File: src/rtl/edge_update_sched.sv
// Edge-update scheduler: buffers host (src, dst, weight) updates in a FIFO and feeds
// them one at a time to the Bellman-Ford container with a reset/start/done handshake.
module edge_update_sched #(
  parameter int VTX_W    = 4,
  parameter int WEIGHT_W = 32,
  parameter int DEPTH    = 8,
  parameter int TIMEOUT  = 4096
) (
  input  logic                clk,
  input  logic                reset,
  input  logic                chipselect,
  input  logic                write,
  input  logic                read,
  input  logic [2:0]          address,
  input  logic [WEIGHT_W-1:0] writedata,
  output logic [31:0]         readdata,
  output logic [VTX_W-1:0]    bf_src,
  output logic [VTX_W-1:0]    bf_dst,
  output logic [WEIGHT_W-1:0] bf_weight,
  output logic                bf_reset,
  output logic                bf_start,
  input  logic                bf_done,
  output logic                busy
);

  localparam int PTR_W   = $clog2(DEPTH);
  localparam int CNT_W   = PTR_W + 1;
  localparam int WAIT_W  = $clog2(TIMEOUT);
  localparam int ENTRY_W = 2 * VTX_W + WEIGHT_W;
  localparam logic [WAIT_W-1:0] WAIT_LAST = WAIT_W'(TIMEOUT - 1);

  localparam logic [1:0] S_IDLE  = 2'd0;
  localparam logic [1:0] S_RST   = 2'd1;
  localparam logic [1:0] S_START = 2'd2;
  localparam logic [1:0] S_WAIT  = 2'd3;

  logic [1:0]         state;
  logic [ENTRY_W-1:0] fifo_mem [DEPTH];
  logic [PTR_W-1:0]   wr_ptr;
  logic [PTR_W-1:0]   rd_ptr;
  logic [CNT_W-1:0]   count;
  logic [VTX_W-1:0]   stage_src;
  logic [VTX_W-1:0]   stage_dst;
  logic               overflow;
  logic               timeout_flag;
  logic [WAIT_W-1:0]  wait_cnt;
  logic [31:0]        completed;

  logic bus_wr, bus_rd, empty, full, pop, push_req, push, flush;

  assign bus_wr   = chipselect & write;
  assign bus_rd   = chipselect & read;
  assign empty    = (count == '0);
  assign full     = (count == CNT_W'(DEPTH));
  assign pop      = (state == S_IDLE) && !empty;
  assign push_req = bus_wr && (address == 3'd1);
  // A full FIFO still accepts a push when the head leaves in the same cycle.
  assign push     = push_req && (!full || pop);
  assign flush    = bus_wr && (address == 3'd2) && writedata[2];

  assign bf_reset = (state == S_RST);
  assign bf_start = (state == S_START);
  assign busy     = (state != S_IDLE);

  always_ff @(posedge clk) begin
    if (push && !flush)
      fifo_mem[wr_ptr] <= {stage_src, stage_dst, writedata};
  end

  always_ff @(posedge clk) begin
    if (reset || flush) begin
      wr_ptr <= '0;
      rd_ptr <= '0;
      count  <= '0;
    end else begin
      if (push) wr_ptr <= wr_ptr + PTR_W'(1);
      if (pop)  rd_ptr <= rd_ptr + PTR_W'(1);
      case ({push, pop})
        2'b10:   count <= count + CNT_W'(1);
        2'b01:   count <= count - CNT_W'(1);
        default: count <= count;
      endcase
    end
  end

  always_ff @(posedge clk) begin
    if (reset) begin
      stage_src <= '0;
      stage_dst <= '0;
      overflow  <= 1'b0;
    end else begin
      if (bus_wr && (address == 3'd0)) begin
        stage_src <= writedata[2*VTX_W-1:VTX_W];
        stage_dst <= writedata[VTX_W-1:0];
      end
      if (bus_wr && (address == 3'd2) && writedata[0])
        overflow <= 1'b0;
      else if (push_req && full && !pop)
        overflow <= 1'b1;
    end
  end

  // Sequencer: operands stay on the bus from LOAD until the next LOAD.
  always_ff @(posedge clk) begin
    if (reset) begin
      state        <= S_IDLE;
      bf_src       <= '0;
      bf_dst       <= '0;
      bf_weight    <= '0;
      wait_cnt     <= '0;
      completed    <= '0;
      timeout_flag <= 1'b0;
    end else begin
      if (bus_wr && (address == 3'd2) && writedata[1])
        timeout_flag <= 1'b0;
      case (state)
        S_IDLE: begin
          if (pop) begin
            {bf_src, bf_dst, bf_weight} <= fifo_mem[rd_ptr];
            state <= S_RST;
          end
        end
        S_RST:   state <= S_START;
        S_START: begin
          wait_cnt <= '0;
          state    <= S_WAIT;
        end
        S_WAIT: begin
          if (bf_done) begin
            completed <= completed + 32'd1;
            state     <= S_IDLE;
          end else if (wait_cnt == WAIT_LAST) begin
            timeout_flag <= 1'b1;
            state        <= S_IDLE;
          end else begin
            wait_cnt <= wait_cnt + WAIT_W'(1);
          end
        end
        default: state <= S_IDLE;
      endcase
    end
  end

  always_ff @(posedge clk) begin
    if (reset) begin
      readdata <= '0;
    end else if (bus_rd) begin
      case (address)
        3'd0:    readdata <= {16'b0, 8'(count), 3'b0, timeout_flag, overflow, busy, full, empty};
        3'd1:    readdata <= completed;
        default: readdata <= '0;
      endcase
    end
  end

endmodule

File: config.mk
export PLATFORM = ihp-sg13g2
export DESIGN_NAME = edge_update_sched
export DESIGN_NICKNAME = d
export VERILOG_FILES = /design/src/rtl/edge_update_sched.sv
export SDC_FILE = /design/constraint.sdc
export NUM_CORES = 1
export LEC_CHECK = 0
export ABC_AREA = 1
export BUFFER_PORTS_ARGS = -buffer_cell sg13g2_buf_2
export CORE_MARGIN = 24
export CORE_UTILIZATION = 40
export CTS_BUF_LIST = sg13g2_buf_2 sg13g2_buf_4 sg13g2_buf_8
export CTS_CLUSTER_DIAMETER = 60
export DETAILED_ROUTE_END_ITERATION = 7
export GPL_ROUTABILITY_DRIVEN = 0
export GPL_TIMING_DRIVEN = 0
export PLACE_DENSITY = 0.65
export SLEW_MARGIN = 20
export SYNTH_ARGS = -nofsm -noshare
export SYNTH_HDL_FRONTEND = slang
export SYNTH_SLANG_ARGS = --single-unit
File: constraint.sdc
create_clock -name clk -period 2.1 [get_ports clk]
set_clock_uncertainty 0.1 [all_clocks]
set_input_delay 0.42 -clock clk [delete_from_list [all_inputs] [get_ports clk]]
set_output_delay 0.42 -clock clk [all_outputs]
set_load 0.05 [all_outputs]
==> qor.csv, run 1 <==
metric;value;unit
outcome;finished, violations left;
violated checks;fanout limit;
placed insts;3055;
register area share after synthesis;59.2;%
Initial Utilization;40.7;%
Detailed Route WL;101000;um
DIE HEIGHT;356;um
synthesized area;37900;um^2
compound-gate portion of the synthesized area;14.6;%
leak pwr;3130;nW
Root Buffer;buf_8;
Final Instance Area;46300;um^2
Hold Path Sink;overflow;
clock power share;26.3;%
post-synthesis mux area share;0;%
drt first-iter violations;1239;
n_diodes;0;
Top cell by count, worst path;buf_1;
Clk pin slew, worst setup/hold paths;0.03;ns
critical path class;register to register;
# IOs;116;
total track usage;10.3;%
share of cells above drive strength 1;9.71;%
TritonCTS clock tree;built;
Top delay family on crit path;buffers and inverters;
DIE WIDTH;356;um
Cell Area, Placed;43400;um^2
worst vdd ir;17.3;mV
fin crit period;2.02;ns
IO buf count;113;
Final ANT Viol Nets;0;
Tap Cells;0;
grt ovf;0;
number of global-route vias before repair;18723;
Data arrival, critical path;2.15;ns
Filler cells;5408;
syn_area_per_cell;16.3;um^2
CP required;2.24;ns
drt via density;5.92;
Slew Viols, Final;0;
R2R depth;11;
crit-path max FO;8;
Slowest-stage cell, CP;buf_1;
Rel. slew slack;85.3;%
Min-Delay Path Depth;2;
Core ar.;93000;um^2
post-synth cell types;29;
RR Startpoint;rd_ptr[0];
Num CTS Buffers;82;
Mapped Cells;2324;
max incr delay on CP;0.32;ns
Clk Latency, worst-skew pair;0.38;ns
Hold Crit Class;input port to register;
sequential share of power;54.3;%
max_cap viols;0;
worst hold slack;0.160;ns
Avg WL per Cell;31.6;um
pins over their fanout limit;1;
r2r setup slk;0.08;ns
DIE AREA;127000;um^2
largest net degree at the start of global routing;17;
worst-path cell chain;buf_1 > nand2_1 > inv_1 > buf_1 > buf_1 > buf_1 > buf_1 > a221oi_1 > o21ai_1 > nand3_1 > a21oi_1;
power per cell area;508;nW/um^2
area of the multi-input gates;13500;um^2
Worst Setup Start Kind;register;
Setup violations, final;0;
area grow syn2layout;22.1;%
post-layout util;49.7;%
drt pass-1 iters;5;
Cell Rows;80;
Worst R2R End;bf_weight[30];
first-pass GRT wire length;146000;um
Sequential Area;22400;um^2
Worst Tran Pin Value;0.367;ns
Tcrit/Tclk final;96.0;%
non-filler cells, final;3191;
post-cts hold buffer count;0;
NetSw;0.00595;W
Gate power share;19.4;%
largest family of logic cells by synthesized area;simple AND/OR/NAND/NOR gates;
CTS max path bufs;3;
hold path start;writedata[0];
Final HPWL DP;78500;um
simple-gate share of the synthesized area;20.8;%
switching part of the total;25.3;%
most frequent cells in the layout;458 x dfrbpq_1, 458 x tiehi, 422 x nand2_1, 351 x o21ai_1, 304 x buf_1;
Seq cells post-synth;458;
Hold Violations, Final;0;
vias;18900;
fmax;496;MHz
xor/xnor share of the synthesized area;0.115;%
Nets;3193;
worst path bufs/invs;6;
cell internal pwr;0.0176;W
antenna violations before repair;0;
H-tree depth;4;
CP endpoint kind;register;
Sinks on Clock Net;458;
drt drc;0;
yosys warns;1;
crit path from;rd_ptr[0];
==> cell usage after synthesis <==
cell type	n	area, um^2
a21oi_1	214	1940
a221oi_1	15	218
a22oi_1	19	206
and2_1	4	36.3
and3_1	1	12.7
buf_1	175	1270
buf_2	4	36.3
buf_4	2	29.0
buf_8	2	47.2
dfrbpq_1	458	22400
inv_1	111	604
inv_4	1	10.9
nand2_1	426	3090
nand2_2	5	54.4
nand2b_1	140	1270
nand2b_2	1	14.5
nand3_1	192	1740
nand4_1	6	65.3
nor2_1	127	922
nor2_2	2	21.8
nor2b_1	5	45.4
nor2b_2	4	50.8
nor3_1	46	417
nor3_2	5	81.6
nor4_1	4	43.5
o21ai_1	351	3180
tiehi	1	7.26
xnor2_1	2	29.0
xor2_1	1	14.5
==> cell families after synthesis <==
kind of cell / after synthesis
simple gates: 968
compound gates: 599
flops: 458
buf+inv: 295
xor+xnor: 3
other cells: 1
==> state kept, by name (all words and copies together) (netlist names), 12 cells and up <==
signal / count
wait_cnt: 12
bf_weight: 32
fifo_mem: 320
completed: 32
readdata: 32
==> final cells by class <==
| type | count | share of cell area (%) |
|---|---|---|
| sequential | 458 | 48.5 |
| clock inverter | 19 | 0.306 |
| clock buffer | 104 | 5.30 |
| multi-input combinational | 1570 | 29.2 |
| inverter | 112 | 1.34 |
| timing repair buffer | 289 | 5.23 |
| buffer | 181 | 2.97 |
| tie | 458 | 7.18 |
==> power by group through the flow <==
stage / clock, W / sequential, W / combinational, W
4_1_cts: 0.00621 / 0.0128 / 0.00447
5_1_grt: 0.00656 / 0.0128 / 0.00496
3_5_place_dp: 0 / 0.0129 / 0.00443
6_report: 0.00619 / 0.0128 / 0.00456
2_1_floorplan: 0 / 0.0133 / 0.00216
3_3_place_gp: 0 / 0.0129 / 0.00401
==> layer usage <==
metal | up-vias | wire, um | track usage (%)
Metal3 | 769 | 46500 | 17.2
Metal5 | - | 509 | 0.0618
Metal1 | 9385 | - | -
Metal4 | 43 | 6360 | 0.607
Metal2 | 8703 | 47400 | 23.9
==> worst max-delay path by stage <==
stage	endpoint	slack, ns	cells past startpoint
floorplan	completed[26]	0.30	12
global placement	fifo_mem[7][9]	-0.18	15
detailed placement	fifo_mem[7][3]	-0.46	17
CTS	fifo_mem[2][22]	-0.006	11
global route	completed[22]	-0.03	15
finish	bf_weight[30]	0.08	11
==> timing repair <==
action,4_1_cts,5_1_grt
endpoints found under the setup margin,108,297
pin swaps,1,10
resized for setup,14,46
setup buffers,0,15
==> stage by stage <==
step	worst slack, ns	TNS [ns]	total power (W)
finish	0.0843	0	0.0235
global route	-0.0292	-0.0438	0.0243
CTS	-0.00580	-0.00580	0.0234
detailed placement	-0.461	-88.07	0.0173
global placement	-0.179	-33.69	0.0169
floorplan	0.298	0	0.0154
(Power assumes the default switching activity.)
==> run 2: changes to the inputs <==
--- a/config.mk
+++ b/config.mk
@@ -9,7 +9,6 @@
 export BUFFER_PORTS_ARGS = -buffer_cell sg13g2_buf_2
 export CORE_MARGIN = 24
 export CORE_UTILIZATION = 40
-export CTS_BUF_LIST = sg13g2_buf_2 sg13g2_buf_4 sg13g2_buf_8
 export CTS_CLUSTER_DIAMETER = 60
 export DETAILED_ROUTE_END_ITERATION = 7
 export GPL_ROUTABILITY_DRIVEN = 0
==> run 2 against run 1 <==
Net effect:
- the run still ends with fanout limit unresolved
- non-clock buffer count fell by 2
- setup slack worse by 0.030 ns
- sequential power hardly changed
- worst hold slack better by 0.025 ns
- total power increased by 17%
- combinational power about the same
- cell count about the same
- final area rose by 4.6%
- core utilization rose by 2.3 points
- critical endpoint unchanged
- largest power group unchanged
==> qor.csv, run 2 (synthesis gave the netlist of run 1 again) <==
metric;value;unit;change
pins over their fanout limit;1;;unchanged
Top delay family on crit path;buffers and inverters;;
power per cell area;568;nW/um^2;+12%
max FFs per register;320;;unchanged
fmax;489;MHz;-1.5%
DIE AREA;127000;um^2;unchanged
worst hold slack;0.185;ns;+0.0248 ns
Tcrit/Tclk final;97.4;%;+1.5 points
worst vdd ir;11.5;mV;-34%
Cell Area, Placed;43400;um^2;unchanged
Slew Viols, Final;0;;unchanged
Nets;3191;;-0.063%
total track usage;10.3;%;+0.066 points
Detailed Route WL;101000;um;+0.73%
drt pass-1 iters;4;;-1
worst path bufs/invs;6;;unchanged
dpl ws;-0.461;ns;unchanged
vias;19017;;+0.62%
Tap Cells;0;;unchanged
Slowest-stage cell, CP;buf_1;;
Data arrival, critical path;2.15;ns;about the same
CP required;2.20;ns;-0.04 ns
Hold Crit Class;register to register;;
Sinks on Clock Net;458;;unchanged
Final ANT Viol Nets;0;;unchanged
Clk pin slew, worst setup/hold paths;0.02;ns;about the same
first-pass GRT wire length;147000;um;+0.47%
grt ovf;0;;unchanged
crit-path max FO;8;;unchanged
worst-path cell chain;buf_1 > nor3_2 > and2_1 > buf_1 > nor2_1 > buf_2 > buf_4 > buf_1 > buf_1 > nand3_1 > a21oi_1;;
DIE HEIGHT;356;um;unchanged
TritonCTS clock tree;built;;
area grow syn2layout;27.8;%;
placed insts;3055;;unchanged
Worst Setup Start Kind;register;;
Final HPWL DP;78500;um;unchanged
share of cells above drive strength 1;9.69;%;-0.025 points
largest net degree at the start of global routing;17;;unchanged
DIE WIDTH;356;um;unchanged
H-tree depth;4;;unchanged
drt first-iter violations;1149;;-7.3%
most frequent cells in the layout;458 x dfrbpq_1, 458 x tiehi, 422 x nand2_1, 351 x o21ai_1, 303 x buf_1;;
Final Instance Area;48400;um^2;+4.6%
outcome;finished, violations left;;
number of global-route vias before repair;18796;;+0.39%
Setup violations, final;0;;unchanged
violated checks;fanout limit;;
Cell Rows;80;;unchanged
Core ar.;93000;um^2;unchanged
Initial Utilization;40.7;%;unchanged
post-cts hold buffer count;0;;unchanged
CTS max path bufs;3;;unchanged
n_diodes;0;;unchanged
Root Buffer;buf_16;;
drt drc;0;;unchanged
Rel. slew slack;86.2;%;+0.84 points
max_cap viols;0;;unchanged
fin crit period;2.05;ns;+0.0305 ns
leak pwr;3070;nW;-1.9%
Avg WL per Cell;31.8;um;+0.80%
final worst slack;0.0538;ns;-0.0305 ns
antenna violations before repair;0;;unchanged
Biggest register;fifo_mem;;
Hold Violations, Final;0;;unchanged
CP endpoint kind;register;;
drt via density;5.96;;+0.68%
non-filler cells, final;3189;;-0.063%
Top cell by count, worst path;buf_1;;
critical path class;register to register;;
Clk Latency, worst-skew pair;0.34;ns;-0.04 ns
IO buf count;113;;unchanged
Worst Tran Pin Value;0.346;ns;-0.0210 ns
# IOs;116;;unchanged
Num CTS Buffers;82;;unchanged
max incr delay on CP;0.28;ns;-0.04 ns
run 2: worst register-to-register path, stage by stage, from the launching register on:
cell and delay (ns):
dfrbpq_1 0.16, buf_1 0.16, nor3_2 0.10, and2_1 0.08
buf_1 0.10, nor2_1 0.07, buf_2 0.15, buf_4 0.19
buf_1 0.15, buf_1 0.28, nand3_1 0.27, a21oi_1 0.11
run 2: final timing paths:
check	startpoint	to	slack, ns	cells past startpoint
max reg2reg	count[1]	bf_weight[30]	0.05	11
min	fifo_mem[1][17]	fifo_mem[1][17]	0.18	2
min reg2reg	fifo_mem[1][17]	fifo_mem[1][17]	0.18	2
max	count[1]	bf_weight[30]	0.05	11
run 2: final cells by class:
cell class | instances | area (um^2)
multi-input cells | 1570 | 13500
plain buffers | 181 | 1380
clock inverters | 18 | 131
inverters | 112 | 622
clock buffers | 105 | 4610
fillers | 5209 | 44600
tie cells | 458 | 3320
repair buffers | 287 | 2420
flip-flops and latches | 458 | 22400
run 2: timing repair:
item,CTS,global route
setup buffers,0,13
pin swaps,0,8
gates resized for setup,13,50
endpoints found under the setup margin,109,286
run 2: per-layer routing:
| metal | global-route usage, % | vias up | routed length, um | share of wire, % |
|---|---|---|---|---|
| Metal1 | - | 9378 | - | - |
| Metal2 | 23.8 | 8838 | 47400 | 47 |
| Metal3 | 17.3 | 767 | 46900 | 46 |
| Metal4 | 0.836 | 34 | 6770 | 6.7 |
| Metal5 | 0.0645 | - | 493 | 0.49 |
run 2: metrics by stage:
stage          TNS [ns]  total power (W)  util (%)
2_1_floorplan         0           0.0154         -
3_3_place_gp     -33.69           0.0169      45.4
3_5_place_dp     -88.07           0.0173      46.7
4_1_cts               0           0.0274      51.8
5_1_grt          -0.150           0.0283      52.0
6_report              0           0.0275      52.0
run 2: power breakdown:
group	internal (W)	switching [W]
registers	0.0126	0.000186
clock network	0.00705	0.00309
logic	0.00131	0.00325
